**config.mk**
```make
export PLATFORM = ihp-sg13g2
export DESIGN_NAME = mem_port_arbiter
export DESIGN_NICKNAME = d
export VERILOG_FILES = /design/src/rtl/mem_port_arbiter.sv
export SDC_FILE = /design/constraint.sdc
export NUM_CORES = 1
export LEC_CHECK = 0
export ABC_AREA = 1
export BUFFER_PORTS_ARGS = -buffer_cell sg13g2_buf_2
export CAP_MARGIN = 20
export CORE_MARGIN = 25
export CORE_UTILIZATION = 45
export CTS_CLUSTER_DIAMETER = 100
export DETAILED_ROUTE_END_ITERATION = 8
export PLACE_DENSITY = 0.85
export SLEW_MARGIN = 5
export SYNTH_ARGS = -nofsm -noshare
export SYNTH_HDL_FRONTEND = slang
export SYNTH_SLANG_ARGS = --single-unit
```
**constraint.sdc**
```tcl
create_clock -name clk -period 2.54 [get_ports clk]
set_input_delay 0.127 -clock clk [delete_from_list [all_inputs] [get_ports clk]]
set_output_delay 0.127 -clock clk [all_outputs]
set_load 0.005 [all_outputs]
```
**src/rtl/mem_port_arbiter.sv**
```systemverilog
// rtl/mem_port_arbiter.sv - single-port memory arbiter between fetch and load/store stages
module mem_port_arbiter #(
  parameter int AW      = 32,
  parameter int DW      = 32,
  parameter int TIMEOUT = 255
) (
  input  logic          clk,
  input  logic          rst,
  input  logic          if_req,
  input  logic [AW-1:0] if_addr,
  output logic [DW-1:0] if_rdata,
  input  logic          dm_req,
  input  logic          dm_we,
  input  logic [AW-1:0] dm_addr,
  input  logic [DW-1:0] dm_wdata,
  output logic [DW-1:0] dm_rdata,
  output logic          stall,
  output logic          mem_req,
  output logic          mem_we,
  output logic [AW-1:0] mem_addr,
  output logic [DW-1:0] mem_wdata,
  input  logic          mem_ack,
  input  logic [DW-1:0] mem_rdata,
  output logic          mem_err
);

  typedef enum logic [1:0] {IDLE, BUSY_D, BUSY_I} state_t;

  // Abort is decided in the cycle whose count is TIMEOUT-1, so the pipeline
  // sees IDLE exactly TIMEOUT cycles after mem_req first rose.
  localparam logic [15:0] TO_LAST = 16'(TIMEOUT - 1);

  state_t      state;
  logic        if_served;
  logic        dm_served;
  logic [15:0] wait_cnt;
  logic        timed_out;

  assign timed_out = (wait_cnt >= TO_LAST);
  assign stall     = (if_req & ~if_served) | (dm_req & ~dm_served);

  always_ff @(posedge clk) begin
    if (rst) begin
      state     <= IDLE;
      mem_req   <= 1'b0;
      mem_we    <= 1'b0;
      mem_addr  <= '0;
      mem_wdata <= '0;
      if_rdata  <= '0;
      dm_rdata  <= '0;
      if_served <= 1'b0;
      dm_served <= 1'b0;
      wait_cnt  <= '0;
      mem_err   <= 1'b0;
    end else begin
      // Completion below may re-set a flag in the same cycle; that must win.
      if (!stall) begin
        if_served <= 1'b0;
        dm_served <= 1'b0;
      end
      case (state)
        IDLE: begin
          wait_cnt <= '0;
          if (dm_req & ~dm_served) begin
            mem_req   <= 1'b1;
            mem_we    <= dm_we;
            mem_addr  <= dm_addr;
            mem_wdata <= dm_wdata;
            state     <= BUSY_D;
          end else if (if_req & ~if_served) begin
            mem_req  <= 1'b1;
            mem_we   <= 1'b0;
            mem_addr <= if_addr;
            state    <= BUSY_I;
          end
        end
        BUSY_D, BUSY_I: begin
          if (mem_ack || timed_out) begin
            mem_req  <= 1'b0;
            wait_cnt <= '0;
            state    <= IDLE;
            if (!mem_ack) mem_err <= 1'b1;
            if (state == BUSY_I) begin
              if_rdata  <= mem_ack ? mem_rdata : '0;
              if_served <= 1'b1;
            end else begin
              if (!mem_ack) dm_rdata <= '0;
              else if (!mem_we) dm_rdata <= mem_rdata;
              dm_served <= 1'b1;
            end
          end else if (wait_cnt != 16'hFFFF) begin
            wait_cnt <= wait_cnt + 16'd1;
          end
        end
        default: state <= IDLE;
      endcase
    end
  end

endmodule
```
==> summary by stage, run 1 <==
Routing
In the routed design, unresolved DRC markers number 0. Detailed routing inserted a total of 7020 vias. In the routed layout, each cell is associated on average with a via count of 5.21. The routed wire length is 34800 µm. After detailed routing, the average wire length per cell comes to 25.8 µm.

The total iterations of the first detailed-routing run is 5. The detailed router finished its first iteration with 475 violations. The count of nets left with antenna violations once routing finished came out at 0.

Worst setup path
The endpoint of the most critical register-to-register path is mem_addr[8]. Along the worst path, the maximum fanout reaches 8. The slowest stage of the critical path is the sg13g2_dlygate4sd3_1 cell.

At the worst endpoint, the arrival time is 2.00 ns. Measured in cells, the most critical reg-to-reg path has a length of 11. On the worst path, the slowest cell contributes a delay of 0.37 ns. The startpoint of the worst-slack reg-to-reg timing path is dm_served.

The worst setup path is launched from a register. The worst setup path category is reg2reg. The minimum setup slack among reg-to-reg paths is 0.79 ns. The worst endpoint required time is 2.78 ns. In this run the worst setup path terminates at mem_addr[8]. In this run the worst setup path begins at dm_served. By instance count, the cell type seen most on the critical path is sg13g2_buf_1. Walking the worst path, the cells encountered are nor2b_2, inv_4, nand2_2, nand2_2, buf_1, buf_1, buf_1, a21oi_1, a21oi_1, nor2_1, dlygate4sd3_1. The sort of element at the end of the critical path is a register.

GRT
The global router's overall resource usage is 9.37%. The first global-routing pass estimated 50700 µm of wire. After global routing the overflow that remains totals 0. The via count of the first global-routing pass came to 7219. The largest net degree at the start of global routing is 17. The initial antenna violation count is 0.

Placed design
The number of placed instances with taps included is 1224. The port buffer count is 265. The final weighted congestion of routability-driven global placement is 0.619. Detailed placement ended at an HPWL of 26400 µm. The post-placement setup slack is 0.938 ns.

Timing
The max-fanout violation count was 1. In the final timing run, aggregate negative setup slack is 0 ns. For the finished layout, the period the worst path requires is 1.75 ns.

On the final layout, the worst clock skew is 0.0198 ns. The maximum frequency from static timing analysis is 570 MHz. The worst slew margin relative to its limit is 90.0%. The least setup slack across all paths after layout is 0.786 ns. The number of hold violations in the final report was 0. The number of max-slew violations in the final report is 0. After layout, the worst path uses 69.1% of the clock period. At the pin with the least slew margin, the transition time is 0.252 ns.

The count of final setup violators is 0. Setup repair after global routing left no endpoint under its margin.

Finish
The leading cell type in the layout, fill and taps excluded is sg13g2_buf_2. The number of antenna diodes in the final layout is 0. The net count reported at finish is 1468.

In the layout the commonest cells are 267 x sg13g2_buf_2, 175 x sg13g2_nand2_1, 143 x sg13g2_dfrbpq_1, 143 x sg13g2_tiehi, 128 x sg13g2_a21oi_1. The area growth from synthesis to layout is 45.6%. The finished layout holds 1347 standard cells, fillers aside. Cells with a size suffix above 1 make up 30.0% of the layout.

Floorplanning
The die covers 0.0478 mm². For this configuration, the core starts out at a cell density of 45.9%. The die boundary height is 219 µm.

266 I/O pins were placed. Measured along the x axis, the die boundary spans 219 µm. For this floorplan the total number of well-tap instances is 0. The region available for standard cell placement spans 0.0279 mm². The initialized floorplan defines 44 standard-cell rows.

Synthesis
The count of cell types in the netlist is 26. Yosys attributes the largest share of cell area to sg13g2_dfrbpq_1 55%, sg13g2_nand2_1 9.9%, sg13g2_a21oi_1 9.1%. The gate count after technology mapping is 796. In this run, synthesis produced a sequential element count of 143.

The average instance area after synthesis is 16.1 µm². For this run, the number of Yosys warnings is 1. The sequential area share after synthesis is 54.7%. The synthesized netlist occupies a cell area of 0.0128 mm². The most used flip-flop cell after synthesis is sg13g2_dfrbpq_1. Of all cell types, the one taking the most synthesized area is sg13g2_dfrbpq_1. The top cell type's share of synthesized area is 54.7%.

Clock network
The number of clock buffers added by TritonCTS is 49. TritonCTS built the clock tree. The clock passes through at most 3 buffers.

The H-tree depth is 5. For the worst-skew pair, the clock arrives at the later sink with an insertion delay of 0.38 ns. The setup fix buffers added after clock tree synthesis is 0. The clock slew seen by the registers of the worst setup and hold paths is 0.02 ns. The number of clock sinks is 143.

The cell sitting at the root of the clock tree is a sg13g2_buf_8.

Pwr
The net switching fraction of the power is 18.9%. The clock network burns 39.7% of the power. The completed layout was analyzed and its total power is 6.78 mW. The worst-case IR drop observed on VDD is 0.00671 V. The share of total power dissipated in combinational logic is 10.9%. The power per unit of standard cell area is 363 mW/mm².

The switching power is 1.28 mW. Cell internal power was estimated by the tool at 5.49 mW. The leakage power summed over all cells is 733 nW. Sequential cells burn 49.3% of the power.

Run status
The flow ran to the end, but the final reports show violations. The final reports fail on fanout limit.

Min path
The path class of the tightest hold or removal check is in2reg.

Flow run
The max capacitance violation total is 0.
-- worst min path at each step --
stage	from	cells past startpoint	end	slack, ns
final	if_addr[17]	5	mem_addr[17]	0.02
after detailed placement	mem_err	2	mem_err	0.28
after global routing	mem_rdata[3]	4	if_rdata[3]	-0.005
after global placement	mem_err	2	mem_err	0.28
after floorplan	dm_wdata[0]	2	mem_wdata[0]	0.23
after CTS	mem_rdata[12]	4	if_rdata[12]	0.0006
-- kinds of logic after synthesis --
| group | synth area share [%] |
|---|---|
| other cells | 0.0566 |
| simple gates | 25.1 |
| flops | 54.7 |
| compound gates | 12.4 |
| xor+xnor | 0.113 |
| buf+inv | 7.65 |
-- power by group through the flow --
| stage | combinational [mW] | sequential, mW | clock (mW) |
|---|---|---|---|
| final | 0.741 | 3.34 | 2.69 |
| after global routing | 0.817 | 3.35 | 2.84 |
| after CTS | 0.713 | 3.34 | 2.71 |
| after detailed placement | 0.663 | 3.37 | 0 |
| after global placement | 0.650 | 3.36 | 0 |
| after floorplan | 0.389 | 3.36 | 0 |
-- final cells by class --
class                   count  area [µm²]
clock buffers              49        1500
flip-flops and latches    143        7010
inverters                  44         245
fillers                  1299        9280
repair buffers            406        3970
tie cells                 143        1040
clock inverters            15        81.6
multi-input cells         547        4820
-- critical path: cells and delay by family, from the launching register on --
kind | cells | cell delay [ns]
AOI/OAI and AO/OA | 2 | 0.13
buffers and inverters | 5 | 0.91
DFF | 1 | 0.19
and+or+nand+nor | 4 | 0.38
-- cells in the mapped netlist (2+ instances only) --
master           number
sg13g2_nand4_1       32
sg13g2_buf_1         29
sg13g2_inv_1         43
sg13g2_nor2_2        65
sg13g2_nor2_1        49
sg13g2_buf_4          7
sg13g2_buf_8          6
sg13g2_nor3_1         3
sg13g2_buf_2         16
sg13g2_buf_16         3
sg13g2_nand2_1      175
sg13g2_nand3_1        4
sg13g2_dfrbpq_1     143
sg13g2_nand2_2       10
sg13g2_nor2b_2        2
sg13g2_nand2b_1      33
sg13g2_o21ai_1       33
sg13g2_a21oi_1      128
sg13g2_a21oi_2        8
-- metrics by stage --
step / hold slack (ns) / util [%] / instance area (µm²)
after floorplan: 0.226 / - / 13800
after global placement: 0.276 / 57.7 / 16100
after detailed placement: 0.285 / 57.7 / 16100
after CTS: 0.000588 / 66.0 / 18400
after global routing: -0.00453 / 66.8 / 18700
final: 0.0201 / 66.8 / 18700
-- flip-flops by register name, indices dropped and copies added, names as in the netlist, 2 cells and up --
register and flops:
dm_rdata 32, if_rdata 32, mem_addr 32, mem_wdata 32, state 2, wait_cnt 8
-- routing by layer --
layer	wire, µm	global-route usage, %	up-vias	part of all wire (%)
Metal4	1320	0.358	2	3.8
Metal5	3	0	-	0.0086
Metal3	15700	15.2	201	45
Metal2	17800	22.7	3180	51
Metal1	-	-	3637	-
-- timing repair --
item | in CTS | in global routing
hold buffers | 45 | 14
resized for setup | 0 | 0
endpoints found under the setup margin | 0 | 0
endpoints found under the hold margin | 45 | 12
Power figures use the tool's default switching activity.
==> run 2, diff against run 1 <==
==> constraint.sdc (replaced) <==
create_clock -name clk -period 1.8 [get_ports clk]
set_input_delay 0.09 -clock clk [delete_from_list [all_inputs] [get_ports clk]]
set_output_delay 0.09 -clock clk [all_outputs]
set_load 0.005 [all_outputs]
==> summary by stage, run 2 (same netlist as run 1, synthesis figures left out) <==
Worst setup path
The number of buffers and inverters on the critical path is 6. The delay of the slowest critical-path stage is 0.38 ns. The worst setup path category is reg2reg.

The endpoint of the most critical register-to-register path is mem_addr[25]. The slowest library cell on the worst path is sg13g2_dlygate4sd3_1. Counting buffers and inverters, the worst setup path is 11 cells deep.

The startpoint type of the worst setup path is a register. For the worst setup path, the data required time is 2.03 ns. The signal on the critical path passes through nor2b_2, inv_4, buf_2, buf_1, buf_2, buf_2, nand2_1, a21oi_2, dlygate4sd3_1, a21oi_1, nor2_1.

Measured in cells, the most critical reg-to-reg path has a length of 11. Data arrives at the worst endpoint at 2.01 ns. The peak fanout along the critical path is 8. Grouping stages by cell kind, the critical path spends the most delay in buffers and inverters.

The minimum setup slack among reg-to-reg paths is 0.02 ns. In this run the critical register-to-register path is launched from dm_served. The most frequent cell on the critical path is sg13g2_buf_2.

STA classifies the critical path endpoint as a register. In this run the worst setup path begins at dm_served.

Clock network
Counting along the longest clock path gives a buffer depth of 3. Counting every sink on the clock net gives 143. TritonCTS built the clock tree. Clock-pin slew was measured on the worst setup and hold paths at 0.03 ns. The clock root buffer master is sg13g2_buf_8. The number of CTS-inserted buffers is 49. The clock tree synthesis step divided the H-tree into 5 levels. The later pin in the worst-skew pair is clocked with a latency of 0.37 ns.

Timing
The post-route setup TNS is 0 ns. The worst slew margin relative to its limit is 84.0%. Setup violations remaining at the end of the flow were counted as 0. The period utilization is 99.0%. The tightest hold path in the finished design has a slack of 0.0160 ns. The maximum frequency from static timing analysis is 561 MHz.

The number of hold violations in the final report is 0. The max-fanout violation count is 1. The number of max-slew violations in the final report was 0. The slew at the pin closest to its max-slew limit is 0.400 ns. The clock skew after layout is 0.0105 ns. The final period demand of the worst path is 1.78 ns.

Min path
The number of stages on the worst hold path is 4. The start point of the worst hold path is mem_rdata[4]. The kind of path behind the tightest hold check is in2reg.

The endpoint of the worst hold-timing path is if_rdata[4].

Finish
In the layout the commonest cells are 280 x sg13g2_buf_2, 175 x sg13g2_nand2_1, 143 x sg13g2_dfrbpq_1, 143 x sg13g2_tiehi, 128 x sg13g2_a21oi_1. The filler-free cell count of the finished design is 1417. Cells with a size suffix above 1 make up 29.6% of the layout. The number of antenna cells inserted is 0. In the final design database the tool counted 1538 nets.

Compared with the post-synthesis result, the final layout area differs by 54.6%. After filler insertion, the fill cell instance count of the layout stands at 1185. Leaving out fill and tap cells, the most frequent cell in the layout is sg13g2_buf_2. The post-route cell area is 0.0198 mm².

GRT
The Metal2 usage in global routing is 27.6%. Global routing consumed, on the Metal3 layer, 16.2% of the routing resources. The initial antenna violation count is 0. The via count of the first global-routing pass is 7787. The aggregate global routing overflow is 0. In this run the most used layer during global routing was Metal2. The first global-routing pass estimated 58400 µm of wire. Entering global routing, the biggest net connects 17 pins.

The global router's overall resource usage is 10.8%. The Metal4 track demand over resource in global routing is 0.853%.

Run status
The checks that failed: fanout limit. The run finished, with violations left.

Floorplanning
Row generation in the floorplan step produced 44 rows. The floorplan step defined a die boundary enclosing 0.0478 mm². From bottom edge to top edge, the die measures 219 µm.

Once the floorplan was initialized, standard cells occupied 45.9% of the core. 266 I/O pins were placed. The core area is 0.0279 mm².

The die is 219 µm wide. The flow inserted 0 tap cells.

Placed design
The detailed placement HPWL is 26600 µm. The instance area at placement is 0.0162 mm². Port buffering added 265 buffers. The number of placed instances, taps included, is 1228. At the end of routability-driven placement, the weighted congestion stood at 0.623.

Routing
Dividing the detail-routed via count by the number of cells gives 5.49. The total via count in the routed design is 7786. For this run, the detailed router's first-pass iteration total came to 5.

The wire length per cell after detailed routing is 28.6 µm. The number of design rule violations left after detail routing is 0. The number of DRC markers in iteration 0 is 534. In this run the remaining antenna-violating nets after routing total 0. The final layout contains routed wiring with a total length of 40500 µm.

Pwr
In this run the power density over the cells is 495 mW/mm². The leakage power summed over all cells is 692 nW. The peak supply drop is 0.00772 V.

Flow run
The max capacitance violation total is 0.
==> run 2: cell types whose count changed in the layout (fill, tap and decap cells not counted), sizes merged <==
cell,delta
dlygate4sd3,+64
buf,+6
==> run 2: cell type report <==
cell class / count / area [µm²] / share of cell area, %
Multi-Input combinational cell: 547 / 4820 / 24.3
Clock buffer: 49 / 1500 / 7.60
Timing Repair Buffer: 476 / 5110 / 25.8
Tie cell: 143 / 1040 / 5.24
Sequential cell: 143 / 7010 / 35.4
Inverter: 44 / 245 / 1.24
Clock inverter: 15 / 81.6 / 0.412
==> run 2: how the worst max path moves through the flow <==
stage,endpoint,slack [ns]
floorplan,dm_rdata[10],0.81
global placement,dm_rdata[6],0.47
detailed placement,dm_rdata[8],0.43
CTS,mem_addr[5],0.06
global route,mem_addr[25],-0.06
finish,mem_addr[25],0.02
==> run 2: what timing repair did <==
| item | CTS | global route |
|---|---|---|
| setup buffers | 0 | 2 |
| hold endpoints to repair | 92 | 1 |
| resized for setup | 0 | 10 |
| setup endpoints to repair | 0 | 21 |
| hold buffers | 122 | 1 |
==> run 2: metal layers <==
metal	vias to the layer above	wire, µm
Metal1	3776	-
Metal2	3668	20900
Metal3	340	17300
Metal4	2	2280
Metal5	-	20
==> run 2: stage by stage <==
| stage | setup WS, ns | utilization, % | power (mW) |
|---|---|---|---|
| 4_1_cts | 0.0628 | 70.7 | 9.74 |
| 3_3_place_gp | 0.471 | 57.9 | 5.67 |
| 6_report | 0.0177 | 70.9 | 9.80 |
| 5_1_grt | -0.0586 | 70.9 | 10.1 |
| 3_5_place_dp | 0.428 | 57.9 | 5.70 |
| 2_1_floorplan | 0.814 | - | 5.28 |
==> run 2: where the power goes <==
group          switching [mW]  internal, mW
registers              0.0957          4.62
clock network            1.17          2.66
logic                   0.648         0.602
==> run 2: worst register-to-register path, delay by kind of cell, from the launching register on <==
family	cells	stage delay, ns
flip-flops	1	0.22
buffers and inverters	6	0.99
AO/OA/AOI/OAI	2	0.13
AND/OR/NAND/NOR	3	0.30
==> run 3, diff against run 2 <==
--- a/config.mk
+++ b/config.mk
@@ -5,14 +5,13 @@
 export SDC_FILE = /design/constraint.sdc
 export NUM_CORES = 1
 export LEC_CHECK = 0
-export ABC_AREA = 1
 export BUFFER_PORTS_ARGS = -buffer_cell sg13g2_buf_2
 export CAP_MARGIN = 20
 export CORE_MARGIN = 25
 export CORE_UTILIZATION = 45
 export CTS_CLUSTER_DIAMETER = 100
 export DETAILED_ROUTE_END_ITERATION = 8
-export PLACE_DENSITY = 0.85
+export PLACE_DENSITY = 0.86
 export SLEW_MARGIN = 5
 export SYNTH_ARGS = -nofsm -noshare
 export SYNTH_HDL_FRONTEND = slang
==> summary by stage, run 3 <==
Run status
The flow ran to the end, but the final reports show violations. The final reports fail on fanout limit.

Clock network
The clock slew seen by the registers of the worst setup and hold paths is 0.03 ns. Counting the buffers created by CTS gives 49. No sink is reached through more buffers than the 3 on the longest clock path.

The later pin in the worst-skew pair is clocked with a latency of 0.37 ns. The H-tree generated during clock tree synthesis spans 5 levels. The number of clock sinks is 143. The clock root buffer master is sg13g2_buf_8. The CTS tree is done.

Finish
The fraction of final layout cells sized beyond drive strength 1 is 25.1%. The net count of the finished layout is 1409. The number of antenna cells inserted is 0. The sequential cells in the finished layout cover a total of 0.00701 mm². The footprint of the multi-input gates is 0.00439 mm². The area growth from synthesis to layout is 51.4%.

Leaving out fill and tap cells, the most frequent cells in the layout are 268 x sg13g2_buf_2, 143 x sg13g2_dfrbpq_1, 143 x sg13g2_tiehi, 96 x sg13g2_nand2_1, 87 x sg13g2_dlygate4sd3_1. The leading cell type in the layout, fill and taps excluded is sg13g2_buf_2. Fill cells in the final layout number 1221.

Synthesis
Dividing the synthesized area by the synthesized cell count gives 17.2 µm². By area the synthesized netlist is led by sg13g2_dfrbpq_1 57%, sg13g2_nand2_1 5.7%, sg13g2_a21oi_1 5.2%. In this run, synthesis produced a sequential element count of 143. The combined area of all synthesized cells is 0.0123 mm². By instance count, the leading cell after synthesis is sg13g2_dfrbpq_1. The synthesis warning total is 1. The most instantiated flip-flop cell in the synthesis netlist is sg13g2_dfrbpq_1. Synthesis produced a netlist whose cell count is 714.

Summed over all instances, the cell type with the most area after synthesis is sg13g2_dfrbpq_1. The count of cell types in the netlist is 31. Sorting the synthesized cells by how often they occur yields 143 x sg13g2_dfrbpq_1, 96 x sg13g2_nand2_1, 78 x sg13g2_nor2_1.

The sequential area share after synthesis is 57.0%. The top cell type's share of synthesized area is 57.0%.

Pwr
For this design the total switching power over the nets is 1.73 mW. In this run, the combinational gates consume 10.3% of the power. For this design the ratio of total power to cell area is 507 mW/mm². The relative contribution of the clock network to total power is 40.3%.

The peak supply drop is 0.0321 V. The net switching fraction of the power is 18.3%. In this run the static leakage power is 664 nW. Of the total power, registers draw 49.5%. The internal power of the cells totals 7.72 mW.

Floorplanning
From left edge to right edge, the die measures 215 µm. The die boundary height is 215 µm. The number of top-level pins is 266. The floorplan has 43 rows. The floorplan step defined a die boundary enclosing 0.0464 mm².

For this configuration, the core starts out at a cell density of 46.0%. The flow inserted 0 tap cells. The core area is 0.0268 mm².

Timing
The clock skew after layout is 0.00718 ns. Setup violations remaining at the end of the flow were counted as 0. Of the available clock period, the critical path in the final layout requires 86.9%. The number of hold violations in the final report is 0. The final period demand of the worst path is 1.56 ns. The tightest hold path in the finished design has a slack of 0.0257 ns. Setup repair after global routing left no endpoint under its margin. Headroom to the max-slew limit came out at 81.1%. The max-fanout violation count is 1. The slew at the pin closest to its max-slew limit is 0.474 ns. The number of max-slew violations in the final report was 0. The post-route setup TNS is 0 ns. The maximum frequency from static timing analysis is 639 MHz.

Worst setup path
The source of the critical timing path is dm_served. The peak fanout along the critical path is 8. STA classifies the critical path startpoint as a register. The sort of element at the end of the critical path is a register. The data arrival time of the critical path is 1.81 ns. In this run the critical register-to-register path is launched from dm_served. The worst setup path category is reg2reg. For the worst setup path, the data required time is 2.04 ns.

GRT
The initial antenna violation count was 0. The aggregate global routing overflow is 0. Entering global routing, the biggest net connects 17 pins. The global router's overall resource usage is 9.83%. The first-pass GRT wire length is 51300 µm.

The via count of the first global-routing pass is 6999.

Min path
The path class of the tightest hold or removal check is in2reg. The start point of the worst hold path is mem_rdata[23].

Routing
Summed over all layers, the routed wires come to 35200 µm. Dividing the detail-routed wire length by the instance count gives 27.3 µm. The number of DRC markers in iteration 0 is 471. The number of design rule violations left after detail routing is 0. The total iterations of the first detailed-routing run is 5. The remaining number of nets flagged by the antenna check after routing is 0.

The total via count in the routed design is 6950. In the routed layout, each cell is associated on average with a via count of 5.40.

Placed design
The detailed placement HPWL is 25400 µm. The final weighted congestion of routability-driven global placement is 0.585. The port buffer count is 265.

Flow run
The max capacitance violation total is 0.
==> run 3: final timing paths <==
| check | to | slack [ns] | cells after the start |
|---|---|---|---|
| max | mem_addr[27] | 0.24 | 7 |
| min | if_rdata[23] | 0.03 | 4 |
| max reg2reg | mem_addr[27] | 0.24 | 7 |
| min reg2reg | mem_wdata[21] | 0.30 | 2 |
==> run 3: cell type report <==
class                      instances  area share [%]
sequential                       143            37.6
timing repair buffer             430            23.6
multi-input combinational        471            23.6
clock buffer                      49            8.08
tie                              143            5.57
inverter                          37            1.09
clock inverter                    15           0.438
==> run 3: worst max-delay path: stages (launching register included) <==
cell                  delay [ns]
sg13g2_dfrbpq_1             0.19
sg13g2_nor2b_2              0.15
sg13g2_buf_1                0.15
sg13g2_buf_1                0.24
sg13g2_mux2_1               0.21
sg13g2_dlygate4sd3_1        0.38
sg13g2_nor2_1               0.08
sg13g2_nor3_1               0.05
==> run 3: metal layers <==
| metal | wire, µm | vias up | track usage (%) |
|---|---|---|---|
| Metal5 | 0 | - | 0 |
| Metal4 | 1690 | 0 | 0.468 |
| Metal3 | 15000 | 247 | 14.6 |
| Metal2 | 18500 | 3187 | 25.5 |
| Metal1 | - | 3516 | - |
==> run 3: stage by stage <==
| stage | utilization (%) | worst slack [ns] | instances | power (mW) | instance area [µm²] |
|---|---|---|---|---|---|
| 2_1_floorplan | - | 0.770 | 856 | 5.13 | 13300 |
| 3_3_place_gp | 58.3 | 0.473 | 1136 | 5.49 | 15600 |
| 3_5_place_dp | 58.3 | 0.382 | 1137 | 5.51 | 15600 |
| 4_1_cts | 69.6 | 0.138 | 1288 | 9.45 | 18600 |
| 5_1_grt | 69.6 | 0.128 | 1288 | 9.75 | 18600 |
| 6_report | 69.6 | 0.236 | 1288 | 9.45 | 18600 |
==> run 3: power groups by stage <==
stage          registers (mW)  logic (mW)  clock network, mW
3_3_place_gp             4.69       0.794                  0
3_5_place_dp             4.70       0.812                  0
5_1_grt                  4.69        1.06               4.00
2_1_floorplan            4.69       0.436                  0
4_1_cts                  4.67       0.942               3.83
6_report                 4.67       0.969               3.81
==> run 3: cells by family (layout without fill, tap and decap cells) <==
logic type | Yosys count | in the layout | synth area share [%]
flip-flops | 143 | 143 | 57.0
AO/OA/AOI/OAI | 151 | 151 | 11.8
XOR/XNOR | 4 | 4 | 0.472
multiplexers | 32 | 32 | 4.72
buffers and inverters | 99 | 531 | 7.29
AND/OR/NAND/NOR | 284 | 284 | 18.7
other | 1 | 143 | 0.0590
==> run 3: repair_timing <==
| item | in CTS | in global routing |
|---|---|---|
| hold buffers | 87 | 0 |
| endpoints found under the hold margin | 97 | 0 |
| endpoints found under the setup margin | 0 | 1 |
| gates resized for setup | 0 | 1 |
| setup buffers | 0 | 0 |
